File: config.mk
export PLATFORM = asap7
export DESIGN_NAME = mux_arb_n_to_1
export DESIGN_NICKNAME = d
export VERILOG_FILES = /design/src/rtl/mux_arb_n_to_1_pkg.sv /design/src/rtl/rr_pick.sv /design/src/rtl/mux_arb_n_to_1.sv
export VERILOG_INCLUDE_DIRS = /design/src /design/src/rtl
export SDC_FILE = /design/constraint.sdc
export NUM_CORES = 1
export LEC_CHECK = 0
export BUFFER_PORTS_ARGS = -buffer_cell BUFx2_ASAP7_75t_R
export CELL_PAD_IN_SITES_DETAIL_PLACEMENT = 0
export CELL_PAD_IN_SITES_GLOBAL_PLACEMENT = 2
export CORE_ASPECT_RATIO = 2
export CORE_UTILIZATION = 20
export CORNER = TC
export CTS_CLUSTER_SIZE = 25
export DETAILED_ROUTE_END_ITERATION = 8
export GPL_TIMING_DRIVEN = 0
export PLACE_DENSITY_LB_ADDON = 0.2
export RECOVER_POWER = 50
export SLEW_MARGIN = 5
export SYNTH_ARGS = -nofsm -noshare
export SYNTH_HDL_FRONTEND = slang
export SYNTH_SLANG_ARGS = --single-unit
File: constraint.sdc
# times in ps, capacitances in fF
create_clock -name clk -period 220 [get_ports clk]
set_input_delay 22 -clock clk [delete_from_list [all_inputs] [get_ports clk]]
set_output_delay 22 -clock clk [all_outputs]
set_load 1 [all_outputs]
File: src/rtl/mux_arb_defs.vh
// Shared constants and helpers for the mux_arb_n_to_1 block.
//   MODE_SEL / MODE_RR : values of the mode input
//   MUX_ARB_SLICE      : pick element idx (w bits wide) out of a flattened bus
`ifndef MUX_ARB_DEFS_VH
`define MUX_ARB_DEFS_VH

`define MODE_SEL 1'b0
`define MODE_RR  1'b1

`define MUX_ARB_SLICE(bus, idx, w) bus[(idx)*(w) +: (w)]

`endif

File: src/rtl/mux_arb_n_to_1_pkg.sv
// Types shared by the mux_arb_n_to_1 block.
// Output-register state: the encoding matches out_valid directly.
package mux_arb_n_to_1_pkg;

    typedef enum logic {
        ST_EMPTY = 1'b0,
        ST_FULL  = 1'b1
    } state_e;

endpackage

File: src/rtl/rr_pick.sv
// Round-robin picker: first valid channel searching upward from ptr+1
// (mod NUM_IN), wrapping. Purely combinational.
//   valid     : per-channel request vector
//   ptr       : last granted channel
//   grant     : chosen channel index
//   grant_vld : any request present
module rr_pick #(
    parameter int NUM_IN = 8,
    parameter int SEL_W  = $clog2(NUM_IN)
) (
    input  logic [NUM_IN-1:0] valid,
    input  logic [SEL_W-1:0]  ptr,
    output logic [SEL_W-1:0]  grant,
    output logic              grant_vld
);
    // One extra bit so start+offset (up to 2*NUM_IN-2) cannot overflow.
    localparam int IW = SEL_W + 1;

    logic [IW-1:0]       start;
    logic [2*NUM_IN-1:0] dbl;
    logic [NUM_IN-1:0]   rot;
    logic [IW-1:0]       off;
    logic [IW-1:0]       sum;

    always_comb begin
        // Explicit wrap: NUM_IN need not be a power of two.
        start = ({1'b0, ptr} == IW'(NUM_IN - 1)) ? '0 : {1'b0, ptr} + IW'(1);
        // Rotate so the search origin lands at bit 0.
        dbl   = {valid, valid} >> start;
        rot   = dbl[NUM_IN-1:0];
        // Lowest set bit wins: scan downward so the last hit is the lowest.
        off   = '0;
        for (int k = NUM_IN - 1; k >= 0; k--) begin
            if (rot[k]) off = IW'(k);
        end
        // Un-rotate.
        sum = start + off;
        if (sum >= IW'(NUM_IN)) sum = sum - IW'(NUM_IN);
        grant     = sum[SEL_W-1:0];
        grant_vld = |valid;
    end

endmodule

File: src/rtl/mux_arb_n_to_1.sv
// N-input registered mux with per-channel valid/ready. One channel is picked
// per cycle (explicit select or round-robin) and held in a single output
// register until the consumer accepts it.
// Build option: define MUX_ARB_RR_EN to compile in round-robin mode; without
// it the mode input is ignored and the block always selects by sel.
//   clk, rst             : clock, synchronous active-high reset
//   mode                 : 0 select, 1 round-robin
//   sel                  : channel index for select mode
//   in_data/valid/ready  : flattened input channels and handshake
//   out_data/valid/ready : registered output and handshake
//   out_src              : channel index that produced out_data
`include "mux_arb_defs.vh"

module mux_arb_n_to_1
    import mux_arb_n_to_1_pkg::*;
#(
    parameter int WIDTH  = 32,
    parameter int NUM_IN = 8,
    parameter int SEL_W  = $clog2(NUM_IN)
) (
    input  logic                    clk,
    input  logic                    rst,
    input  logic                    mode,
    input  logic [SEL_W-1:0]        sel,
    input  logic [NUM_IN*WIDTH-1:0] in_data,
    input  logic [NUM_IN-1:0]       in_valid,
    output logic [NUM_IN-1:0]       in_ready,
    output logic [WIDTH-1:0]        out_data,
    output logic                    out_valid,
    input  logic                    out_ready,
    output logic [SEL_W-1:0]        out_src
);
    state_e             state_q, state_d;
    logic [WIDTH-1:0]   data_q;
    logic [SEL_W-1:0]   src_q;
    logic [SEL_W-1:0]   grant;
    logic               grant_vld;
    logic               sel_vld;
    logic               load_en;
    logic               xfer;
    logic [WIDTH-1:0]   grant_data;

    // Select-mode validity via compare loop: an out-of-range sel matches
    // nothing and so never grants.
    always_comb begin
        sel_vld = 1'b0;
        for (int i = 0; i < NUM_IN; i++) begin
            if (sel == SEL_W'(i)) sel_vld = in_valid[i];
        end
    end

`ifdef MUX_ARB_RR_EN
    logic [SEL_W-1:0] ptr_q;
    logic [SEL_W-1:0] rr_grant;
    logic             rr_vld;
    logic             rr_mode;

    rr_pick #(.NUM_IN(NUM_IN), .SEL_W(SEL_W)) u_rr_pick (
        .valid     (in_valid),
        .ptr       (ptr_q),
        .grant     (rr_grant),
        .grant_vld (rr_vld)
    );

    assign rr_mode   = (mode == `MODE_RR);
    assign grant     = rr_mode ? rr_grant : sel;
    assign grant_vld = rr_mode ? rr_vld : sel_vld;

    // Reset to the last channel so the first search starts at channel 0.
    always_ff @(posedge clk) begin
        if (rst)                ptr_q <= SEL_W'(NUM_IN - 1);
        else if (xfer && rr_mode) ptr_q <= grant;
    end
`else
    logic unused_mode;
    assign unused_mode = (mode == `MODE_SEL);
    assign grant       = sel;
    assign grant_vld   = sel_vld;
`endif

    assign load_en = (state_q == ST_EMPTY) | out_ready;

    // Reset gating keeps in_ready low while rst is held.
    always_comb begin
        in_ready = '0;
        if (!rst && load_en && grant_vld) begin
            for (int i = 0; i < NUM_IN; i++) begin
                in_ready[i] = (grant == SEL_W'(i));
            end
        end
    end

    assign xfer = |(in_ready & in_valid);

    always_comb begin
        grant_data = '0;
        for (int i = 0; i < NUM_IN; i++) begin
            if (grant == SEL_W'(i)) grant_data = `MUX_ARB_SLICE(in_data, i, WIDTH);
        end
    end

    always_comb begin
        state_d = state_q;
        case (state_q)
            ST_EMPTY: if (xfer)               state_d = ST_FULL;
            ST_FULL:  if (out_ready && !xfer) state_d = ST_EMPTY;
            default:                          state_d = ST_EMPTY;
        endcase
    end

    always_ff @(posedge clk) begin
        if (rst) begin
            state_q <= ST_EMPTY;
            data_q  <= '0;
            src_q   <= '0;
        end else begin
            state_q <= state_d;
            if (xfer) begin
                data_q <= grant_data;
                src_q  <= grant;
            end
        end
    end

    assign out_valid = (state_q == ST_FULL);
    assign out_data  = data_q;
    assign out_src   = src_q;

endmodule

### Yosys cells after proc, flatten, opt, wreduce, memory -nomap -nowiden

Index checks and enable logic that the tools add are counted.

| word-level totals | value |
|---|---|
| bits in registers | 36 |
| latch bits | 0 |
| bits in writable memories | 0 |
| bits in read-only memories | 0 |
| input bits | 271 |
| output and inout bits | 44 |
| logic and storage cells | 40 |
| memories kept | 0 |

| operators by class | value |
|---|---|
| add/subtract/negate cells | 0 |
| $mul | 0 |
| div/mod/pow operators | 0 |
| $lt $le $gt $ge | 0 |
| equality and inequality tests | 7 |
| shifts and indexed selects | 0 |
| muxes and demuxes | 20 |
| bitwise logic cells | 3 |
| reduce and logical (&&, ||, !) cells | 7 |

Operator list:

| kind | number |
|---|---|
| 32-bit two-way mux | 8 |
| 3-bit equality test, second input constant | 4 |
| 1-bit two-way mux | 10 |
| 8-bit bitwise AND | 1 |
| 8-bit two-way mux | 1 |
| 8-bit OR reduction | 1 |
| 3-bit by 2-bit equality test with 1-bit output, second input constant | 2 |
| 3-bit by 1-bit equality test with 1-bit output, second input constant | 1 |
| 1-bit logical AND | 3 |
| 3-bit zero test | 1 |
| 1-bit zero test | 2 |
| 1-bit case mux with 2 select lines | 1 |
| 1-bit inverter | 1 |
| 1-bit bitwise OR | 1 |

### Depth between registers and ports, before layout

Gate-level depths: netlist (run 1).

| logic depth | value |
|---|---|
| depth in word-level cells | 17 |
| mapped depth | 7 |
| mapped depth without buffers | 6 |

### Worst setup path after synthesis (run 1)

No wires, ideal clock.

| timing | value |
|---|---|
| path kind | register to register |
| start point | reg state_q (netlist: out_valid) |
| end point | reg data_q[24] (netlist: out_data[24]) |
| setup time | 6.8 ps |
| arrival | 233.2 ps |
| required time | 213.2 ps |
| setup slack | -20.0 ps |
| cell stages (with the launch flop) | 8 |
| buffers on the path | 1 |
| period minus slack after synthesis | 240.0 ps |
| cell sequence | DFFHQNx1 > NOR2x1 > NOR2x1 > OA21x2 > OAI21x1 > BUFx6f > OR4x1 > OA211x2 |

| on the way | value |
|---|---|
| word-level cells in the longest chain between the ends | 7 |

RTL lines:

| element | RTL line | text |
|---|---|---|
| start: declaration | mux_arb_n_to_1.sv:33 | `state_e state_q, state_d;` |
| start signal: assignment | mux_arb_n_to_1.sv:117 | `state_q <= state_d;` |
| 1-bit inverter | - |  |
| 1-bit bitwise OR | mux_arb_n_to_1.sv:81 | `assign load_en = (state_q == ST_EMPTY) \| out_ready;` |
| 1-bit logical AND (2 in a row) | mux_arb_n_to_1.sv:86 | `if (!rst && load_en && grant_vld) begin` |
| 8-bit two-way mux | mux_arb_n_to_1.sv:86 |  |
| 8-bit bitwise AND | mux_arb_n_to_1.sv:93 | `assign xfer = \|(in_ready & in_valid);` |
| 8-bit OR reduction | mux_arb_n_to_1.sv:93 |  |
| end signal: assignment | mux_arb_n_to_1.sv:119 | `data_q <= grant_data;` |
| end: declaration | mux_arb_n_to_1.sv:34 | `logic [WIDTH-1:0] data_q;` |

No other way between the ends.
A chain may end at the register's enable or synchronous reset.

### Worst setup path in the final report (run 1)

| timing | value |
|---|---|
| start point | reg state_q (netlist: out_valid) |
| end point | out in_ready[6] |

| on the way | value |
|---|---|
| word-level cells in the longest chain between the ends | 5 |

RTL lines:

| element | RTL line | text |
|---|---|---|
| 1-bit inverter | - |  |
| 1-bit bitwise OR | mux_arb_n_to_1.sv:81 |  |
| 1-bit logical AND (2 in a row) | mux_arb_n_to_1.sv:86 |  |
| 8-bit two-way mux | mux_arb_n_to_1.sv:86 |  |
| end: declaration | mux_arb_n_to_1.sv:27 | `output logic [NUM_IN-1:0] in_ready,` |

No other way between the ends.

==> impl_metrics.csv, run 1 <==
group,metric,value,unit
floorplanning,dieArea,338,um2
floorplanning,initial_utilization,20.4,%
sta,hold_viol_final,0,
power_and_ir_drop,p_int,0.567,mW
grt,track_usage,11.1,%
sta,layout_setup_ws,-78.6,ps
clock_network,clock_latency,50,ps
power_and_ir_drop,power_leakage,73.8,nW
clock_network,postCtsHoldBufs,0,
sta,finClkSkew,2.44,ps
finish,final_cell_area,83.8,um2
power_and_ir_drop,seq_power_share,28.2,%
placement,placed_cells,966,
finish,layout-drive-gt1-share,63.9,%
floorplanning,coreArea,260,um2
grt,grt_pass1_vias,6384,
finish,layout_commonest_cell,"BUFx2",
synth,synth-seq-area-share,19.8,%
synth,synth_top_area_cell,"DFFHQNx1",
setup_path,critical_path_buf_inv_count,2,
placement,portBuffers,313,
drt,drcViolationCount,0,
finish,fillCellCount,1448,
drt,wl_per_cell,3.26,um
placement,gp_congestion,0.590,
power_and_ir_drop,clkPwrFrac,28.2,%
finish,n_antenna_cell,0,
setup_path,crit_path_max_incr_delay,58,ps
power_and_ir_drop,total_power,0.806,mW
sta,finalCriticalPeriod,299,ps
synth,synth.avg_cell_area,0.109,um2
drt,vias_per_cell,6.76,
setup_path,start_kind,"flip-flop",
power_and_ir_drop,ir_worst_vdd,2.75,mV
status,failed_checks,"setup timing",
grt,grt_pass1_wl,4.29,mm
power_and_ir_drop,powerDensity,9620,mW/mm2
finish,stdcell_count,986,
synth,synth_cells,485,
setup_path,cp_top_family,"simple AND/OR/NAND/NOR gates",
drt,firstDrtPassIters,4,
setup_path,cp.arrival,277,ps
synth,synthTopCellsByArea,"DFFHQNx1, AO21x1, AND2x2, AO32x1, OA211x2",
clock_network,cts-htree-levels,2,
drt,num_vias,6663,
clock_network,path_clk_slew,17,ps
clock_network,clockBufferDepth,2,
hold_path,hp-class,"input port to flip-flop",
sta,rsz0062_at_grt,"yes",
sta,tns,-2753,ps
clock_network,cts_sinks,36,
synth,yosys_warnings,1,
placement,dp_hpwl,2.68,mm
setup_path,crit_chain,"NOR2x1 > NOR2x1 > OA21x2 > OA21x2 > BUFx6f > AND3x1 > BUFx3",
setup_path,critical_path_class,"flip-flop to output port",
sta,finalCritPeriodShare,136,%
synth,synth_top_cell_area_share,19.8,%
sta,relSlewSlack,74.4,%
floorplanning,die_h,25.0,um
sta,hold-worst-slack,7.38,ps
floorplanning,num_rows,84,
clock_network,cts_tree,"built",
grt,overflow,0,
drt,wirelength,3.21,mm
drt,first_iter_violations,158,
grt,grt_max_degree,13,
finish,fin_nets,1088,
finish,layout_common_cells,"BUFx2, AO21x1, AND2x2",
setup_path,cp_data_required_time,198,ps
status,outcome,"complete, but fails checks",
sta,fmax,3350,MHz
setup_path,worstPathMaxFanout,8,
power_and_ir_drop,swShare,29.7,%
run,maxCapViolations,0,
clock_network,clock-root-buffer,"BUFx8",
power_and_ir_drop,p_switching,0.239,mW
sta,worst_pin_slew,81.9,ps
finish,syn2layout_area_growth,58.3,%
synth,netlist_area,52.9,um2
synth,syn_nets,756,
sta,slew_violations,0,
setup_path,endpoint_kind,"output port",
setup_path,cp_slowest_cell,"DFFHQNx1",
floorplanning,io_pins,315,
power_and_ir_drop,combPwrFrac,43.6,%
sta,setup_viol,44,
synth,ys_ff_latch,36,
drt,ant_nets,0,
placement,dpl-instance-area,80.7,um2
finish,finish.utilization,32.3,%
clock_network,cts_inserted_buffers,5,
synth,synth.distinct_cells,24,
floorplanning,fp.dieW,13.5,um
placement,post-place-ws,-91.4,ps
-- layer usage --
metal / routed length, um / vias up / track usage [%]
M3: 1560 / 556 / 23.6
M5: 187 / 2 / 4.11
M6: 0 / 0 / 0
M7: 0 / - / 0
M4: 380 / 142 / 5.54
M2: 1090 / 3460 / 20.6
M1: - / 2503 / -
-- layout make-up --
| type | count | area [um2] | share of cell area [%] |
|---|---|---|---|
| multi-input combinational | 360 | 36.8 | 43.9 |
| timing repair buffer | 325 | 24.2 | 28.8 |
| sequential | 36 | 10.5 | 12.5 |
| tap | 168 | 4.90 | 5.85 |
| buffer | 49 | 4.13 | 4.92 |
| inverter | 40 | 1.78 | 2.12 |
| clock buffer | 7 | 1.52 | 1.81 |
| clock inverter | 1 | 0.0729 | 0.0870 |
-- state kept, by name, summed over array words and instances (netlist names) --
| name | count |
|---|---|
| out_src | 3 |
| out_valid | 1 |
| out_data | 32 |
-- repair_timing --
| action | in CTS | in global routing |
|---|---|---|
| pin swaps | 7 | 3 |
| cloned | 1 | 1 |
| gates resized for setup | 20 | 4 |
| setup buffers | 8 | 2 |
| endpoints found under the setup margin | 44 | 44 |
-- worst paths after layout --
path                                           startpoint                   endpoint  slack, ps  depth (start not counted)
worst min-delay path                            out_ready       out_valid$_SDFF_PP0_          7                          3
worst min register to register  out_data[17]$_SDFFE_PP0P_  out_data[17]$_SDFFE_PP0P_         76                          2
worst max-delay path                 out_valid$_SDFF_PP0_                in_ready[6]        -79                          7
worst max register to register       out_valid$_SDFF_PP0_  out_data[24]$_SDFFE_PP0P_        -74                          8
-- power groups by stage --
stage | logic, mW | registers, mW | clock network, mW
2_1_floorplan | 0.191 | 0.234 | 0
3_3_place_gp | 0.339 | 0.234 | 0
3_5_place_dp | 0.340 | 0.234 | 0
4_1_cts | 0.350 | 0.227 | 0.231
5_1_grt | 0.367 | 0.228 | 0.236
6_report | 0.352 | 0.227 | 0.227
-- worst reg2reg max path: stages, from the launching register on --
cell	delay, ps
DFFHQNx1	58
NOR2x1	18
NOR2x1	21
OA21x2	28
BUFx3	18
OAI21x1	31
BUFx6f	36
OR4x1	41
OA211x2	40
-- cell usage after synthesis --
| cell type | n |
|---|---|
| OR3x1 | 21 |
| AO21x1 | 80 |
| AND3x1 | 19 |
| BUFx3 | 3 |
| INVx1 | 38 |
| BUFx6f | 4 |
| OAI21x1 | 1 |
| AO21x2 | 3 |
| OA21x2 | 10 |
| AND4x1 | 2 |
| NOR2x1 | 5 |
| BUFx2 | 42 |
| AO221x1 | 17 |
| AO222x2 | 5 |
| AND2x2 | 78 |
| INVx2 | 2 |
| OR4x1 | 10 |
| AO32x1 | 41 |
| AND2x4 | 2 |
| DFFHQNx1 | 36 |
| OA211x2 | 37 |
| AO22x1 | 24 |
| NAND2x1 | 1 |
| OR2x2 | 4 |
-- kinds of logic after synthesis --
group | Yosys count | share of synthesized area (%)
buf+inv | 89 | 10.7
flops | 36 | 19.8
simple gates | 142 | 24.0
compound gates | 218 | 45.4
Power figures use the tool's default switching activity.
==> run 2, diff against run 1 <==
--- a/config.mk
+++ b/config.mk
@@ -15,8 +15,10 @@
 export CTS_CLUSTER_SIZE = 25
 export DETAILED_ROUTE_END_ITERATION = 8
 export GPL_TIMING_DRIVEN = 0
-export PLACE_DENSITY_LB_ADDON = 0.2
+export PLACE_DENSITY_LB_ADDON = 0.1
 export RECOVER_POWER = 50
+export REMOVE_ABC_BUFFERS = 1
+export SETUP_SLACK_MARGIN = 15.0
 export SLEW_MARGIN = 5
 export SYNTH_ARGS = -nofsm -noshare
 export SYNTH_HDL_FRONTEND = slang
==> impl_metrics.csv, run 2 (synthesis results as in run 1) <==
group,metric,value,unit
status,outcome,"complete, but fails checks",
status,failed_checks,"setup timing",
drt,drcViolationCount,0,
clock_network,cts-htree-levels,2,
clock_network,postCtsHoldBufs,0,
finish,layout-drive-gt1-share,63.1,%
finish,n_antenna_cell,0,
sta,layout_setup_ws,-84.0,ps
placement,dpl-instance-area,77.7,um2
sta,finalCriticalPeriod,304,ps
setup_path,crit_chain,"BUFx16f > OA211x2 > AO21x1 > OR3x2 > OA21x2 > AND2x2 > BUFx3",
drt,wl_per_cell,2.98,um
clock_network,clockBufferDepth,2,
finish,layout_common_cells,"BUFx2, AO21x1, AND2x2",
sta,worst_pin_slew,242,ps
setup_path,cp_top_family,"compound AO/OA/AOI/OAI gates",
sta,rsz0062_at_grt,"yes",
setup_path,start_kind,"input port",
setup_path,critical_path_buf_inv_count,2,
clock_network,cts_sinks,36,
clock_network,clock_latency,49,ps
clock_network,clock-root-buffer,"BUFx8",
floorplanning,io_pins,315,
placement,portBuffers,313,
sta,relSlewSlack,24.5,%
setup_path,r2r_cells,9,
finish,syn2layout_area_growth,58.8,%
floorplanning,fp.dieW,13.5,um
sta,hold_viol_final,0,
sta,finClkSkew,1.87,ps
setup_path,cp_data_required_time,198,ps
floorplanning,die_h,25.0,um
grt,grt_pass1_wl,3.95,mm
finish,fillCellCount,1413,
drt,first_iter_violations,93,
floorplanning,initial_utilization,20.4,%
floorplanning,num_rows,84,
grt,grt_pass1_vias,6336,
drt,vias_per_cell,6.71,
setup_path,worstPathMaxFanout,36,
hold_path,hp-class,"input port to flip-flop",
power_and_ir_drop,power_leakage,75.6,nW
clock_network,path_clk_slew,16,ps
grt,grt_max_degree,65,
setup_path,crit_path_max_incr_delay,64,ps
setup_path,critical_path_class,"input port to output port",
sta,fmax,3290,MHz
power_and_ir_drop,powerDensity,8930,mW/mm2
sta,tns,-2729,ps
power_and_ir_drop,ir_worst_vdd,2.63,mV
sta,slew_violations,0,
drt,ant_nets,0,
sta,setup_viol,43,
run,maxCapViolations,0,
placement,dp_hpwl,1.95,mm
grt,overflow,0,
drt,firstDrtPassIters,4,
placement,gp_congestion,0.551,
setup_path,endpoint_kind,"output port",
setup_path,cp_slowest_cell,"OA211x2",
setup_path,cp.depth,7,
finish,layout_commonest_cell,"BUFx2",
finish,stdcell_count,962,
clock_network,cts_inserted_buffers,5,
floorplanning,dieArea,338,um2
finish,fin_nets,1065,
hold_path,hold_depth,3,
setup_path,cp.arrival,282,ps
drt,num_vias,6457,
grt,track_usage,9.99,%
sta,finalCritPeriodShare,138,%
finish,final_cell_area,84.1,um2
clock_network,cts_tree,"built",
floorplanning,coreArea,260,um2
placement,placed_cells,921,
drt,wirelength,2.87,mm
finish,largest_reg_flops,32,
==> run 2: changes by cell type in the layout (fill, tap and decap cells not counted), sizes merged <==
cell,previous run,this run
NOR2,5,6
OA21,10,15
BUF,381,351
==> run 2: cell type report <==
class / count / area (um2) / share of cell area [%]
inverter: 40 / 2.08 / 2.48
multi-input combinational: 366 / 37.7 / 44.8
timing repair inverter: 1 / 0.0875 / 0.104
tap: 168 / 4.90 / 5.83
clock buffer: 7 / 1.11 / 1.32
timing repair buffer: 344 / 27.7 / 33.0
sequential: 36 / 10.5 / 12.5
==> run 2: through the flow <==
step	hold WS (ps)	setup WS, ps	total power, mW	util [%]
3_3_place_gp	62.7	-486	0.546	29.6
4_1_cts	11.3	-72.3	0.755	32.1
5_1_grt	8.88	-92.8	0.781	32.4
6_report	9.30	-84.0	0.750	32.4
2_1_floorplan	33.4	-126	0.399	-
3_5_place_dp	64.0	-307	0.552	29.9
==> run 2: final timing paths <==
check                               to                      from  slack [ps]
max                        in_ready[3]                    sel[0]         -84
min               out_valid$_SDFF_PP0_                 out_ready           9
max reg2reg  out_data[26]$_SDFFE_PP0P_      out_valid$_SDFF_PP0_         -61
min reg2reg   out_data[2]$_SDFFE_PP0P_  out_data[2]$_SDFFE_PP0P_          76
==> run 2: per-layer routing <==
layer,track usage [%],vias to the layer above,share of wire (%),routed length [um]
M5,4.84,0,7.6,217
M2,17.8,3363,33,945
M7,0,-,0,0
M3,21.5,497,49,1400
M4,4.49,130,10,297
M6,0,0,0,0
M1,-,2467,-,-
==> run 2: repair_timing <==
| action | in CTS | in global routing |
|---|---|---|
| setup buffers | 14 | 8 |
| gates cloned | 11 | 1 |
| gates resized for setup | 69 | 5 |
| pin swaps | 14 | 11 |
| setup endpoints to repair | 44 | 44 |
==> run 2: worst reg2reg max path, stage by stage (launching register included) <==
cell and delay (ps):
DFFHQNx1 57, NOR2x1 22, NOR2x1 16, OA21x2 27
BUFx6f 18, OAI21x1 15, BUFx6f 26, BUFx12f 23
OR4x1 36, OA211x2 36
==> run 2: power breakdown <==
part / total [mW] / internal [mW] / leakage, nW / switching [mW]
Sequential: 0.228 / 0.223 / 8.09 / 0.00518
Combinational: 0.354 / 0.210 / 66.0 / 0.144
Clock: 0.169 / 0.0941 / 1.47 / 0.0746
Total: 0.750 / 0.526 / 75.6 / 0.224
==> run 3, diff against run 2 <==
--- a/config.mk
+++ b/config.mk
@@ -17,7 +17,6 @@
 export GPL_TIMING_DRIVEN = 0
 export PLACE_DENSITY_LB_ADDON = 0.1
 export RECOVER_POWER = 50
-export REMOVE_ABC_BUFFERS = 1
 export SETUP_SLACK_MARGIN = 15.0
 export SLEW_MARGIN = 5
 export SYNTH_ARGS = -nofsm -noshare
==> impl_metrics.csv, run 3 (synthesis results as in run 1) <==
group,metric,value,unit
grt,grt_pass1_wl,4.32,mm
setup_path,worstPathMaxFanout,7,
sta,hold_viol_final,0,
finish,stdcell_count,986,
sta,setup_viol,44,
setup_path,crit_path_max_incr_delay,58,ps
finish,layout_common_cells,"BUFx2, AO21x1, AND2x2",
status,outcome,"complete, but fails checks",
drt,wl_m3,1.54,mm
finish,layout_commonest_cell,"BUFx2",
drt,drt-m2-wl,1.05,mm
drt,vias_per_cell,6.81,
power_and_ir_drop,power_leakage,77.6,nW
floorplanning,io_pins,315,
floorplanning,initial_utilization,20.4,%
grt,overflow,0,
drt,wirelength,3.19,mm
sta,hold-worst-slack,8.11,ps
power_and_ir_drop,powerDensity,9550,mW/mm2
sta,fmax,3310,MHz
setup_path,cp_slowest_cell,"DFFHQNx1",
clock_network,clock_latency,49,ps
clock_network,clockBufferDepth,2,
placement,dpl-instance-area,81.1,um2
finish,layout-drive-gt1-share,64.1,%
finish,largest_reg_flops,32,
sta,tns,-2689,ps
grt,grt_pass1_vias,6610,
sta,finalCritPeriodShare,137,%
floorplanning,dieArea,338,um2
status,failed_checks,"setup timing",
placement,dp_hpwl,2.64,mm
floorplanning,num_rows,84,
drt,wl_per_cell,3.23,um
clock_network,cts-htree-levels,2,
placement,portBuffers,313,
finish,fillCellCount,1433,
clock_network,cts_inserted_buffers,5,
grt,grt_max_degree,13,
drt,route.m4.wl,400,um
floorplanning,die_h,25.0,um
hold_path,hp-class,"input port to flip-flop",
finish,n_antenna_cell,0,
floorplanning,coreArea,260,um2
sta,relSlewSlack,77.5,%
clock_network,cts_sinks,36,
floorplanning,fp.dieW,13.5,um
drt,drcViolationCount,0,
power_and_ir_drop,ir_worst_vdd,2.73,mV
sta,finalCriticalPeriod,302,ps
sta,finClkSkew,2.10,ps
finish,final_cell_area,85.4,um2
drt,num_vias,6718,
setup_path,cp_data_required_time,198,ps
sta,rsz0062_at_grt,"yes",
setup_path,start_kind,"flip-flop",
setup_path,crit_chain,"NOR2x1 > NOR2x1 > OA21x2 > OA21x2 > BUFx6f > AND3x1 > BUFx3",
drt,ant_nets,0,
power_and_ir_drop,total_power,0.815,mW
setup_path,cp.arrival,280,ps
grt,track_usage,11.2,%
finish,finish.utilization,32.9,%
clock_network,cts_tree,"built",
placement,placed_cells,966,
finish,fin_nets,1088,
setup_path,endpoint_kind,"output port",
clock_network,clock-root-buffer,"BUFx8",
clock_network,path_clk_slew,17,ps
placement,gp_congestion,0.568,
run,maxCapViolations,0,
placement,post-place-ws,-101,ps
drt,first_iter_violations,174,
drt,firstDrtPassIters,4,
finish,syn2layout_area_growth,61.2,%
sta,layout_setup_ws,-82.5,ps
sta,worst_pin_slew,72.0,ps
setup_path,critical_path_class,"flip-flop to output port",
sta,slew_violations,0,
-- run 3: cell count changes in the layout (fill, tap and decap cells not counted), sizes merged --
cell,change
NOR2,-1
BUF,+30
OA21,-5
-- run 3: path summary, 6_finish.rpt --
kind,startpoint,end,slack [ps],cells past startpoint
worst max register to register,out_valid$_SDFF_PP0_,out_data[24]$_SDFFE_PP0P_,-75,9
worst min-delay path,out_ready,out_valid$_SDFF_PP0_,8,3
worst min register to register,out_data[2]$_SDFFE_PP0P_,out_data[2]$_SDFFE_PP0P_,76,2
worst max-delay path,out_valid$_SDFF_PP0_,in_ready[6],-82,7
-- run 3: per-layer routing --
metal	global-route usage [%]	share of wire, %	vias to the layer above
M2	20.2	33	3518
M4	5.99	13	140
M7	0	0	-
M1	-	-	2503
M6	0	0	0
M3	23.7	48	553
M5	4.36	6.2	4
-- run 3: final cells by class --
class,instances,area (um2),area share (%)
Buffer,49,4.53,5.31
Clock buffer,7,1.52,1.78
Clock inverter,1,0.0729,0.0854
Inverter,40,1.78,2.08
Multi-Input combinational cell,360,37.1,43.5
Sequential cell,36,10.5,12.3
Tap cell,168,4.90,5.74
Timing Repair Buffer,325,24.9,29.2
-- run 3: critical path: cells and delay by family, from the launching register on --
kind,cells,cell delay (ps)
flops,1,58
buf+inv,2,44
compound gates,2,59
simple gates,3,67
-- run 3: power by group --
| group | internal (mW) | leakage (nW) | switching [mW] | total [mW] |
|---|---|---|---|---|
| sequential | 0.222 | 8.09 | 0.00511 | 0.227 |
| combinational | 0.210 | 67.2 | 0.151 | 0.361 |
| clock | 0.144 | 2.29 | 0.0828 | 0.226 |
| total | 0.576 | 77.6 | 0.239 | 0.815 |
-- run 3: repair_timing --
item,4_1_cts,5_1_grt
hold buffers,0,0
gates resized for setup,34,8
endpoints found under the setup margin,44,44
pin swaps,10,8
setup buffers,10,1
gates cloned,3,0
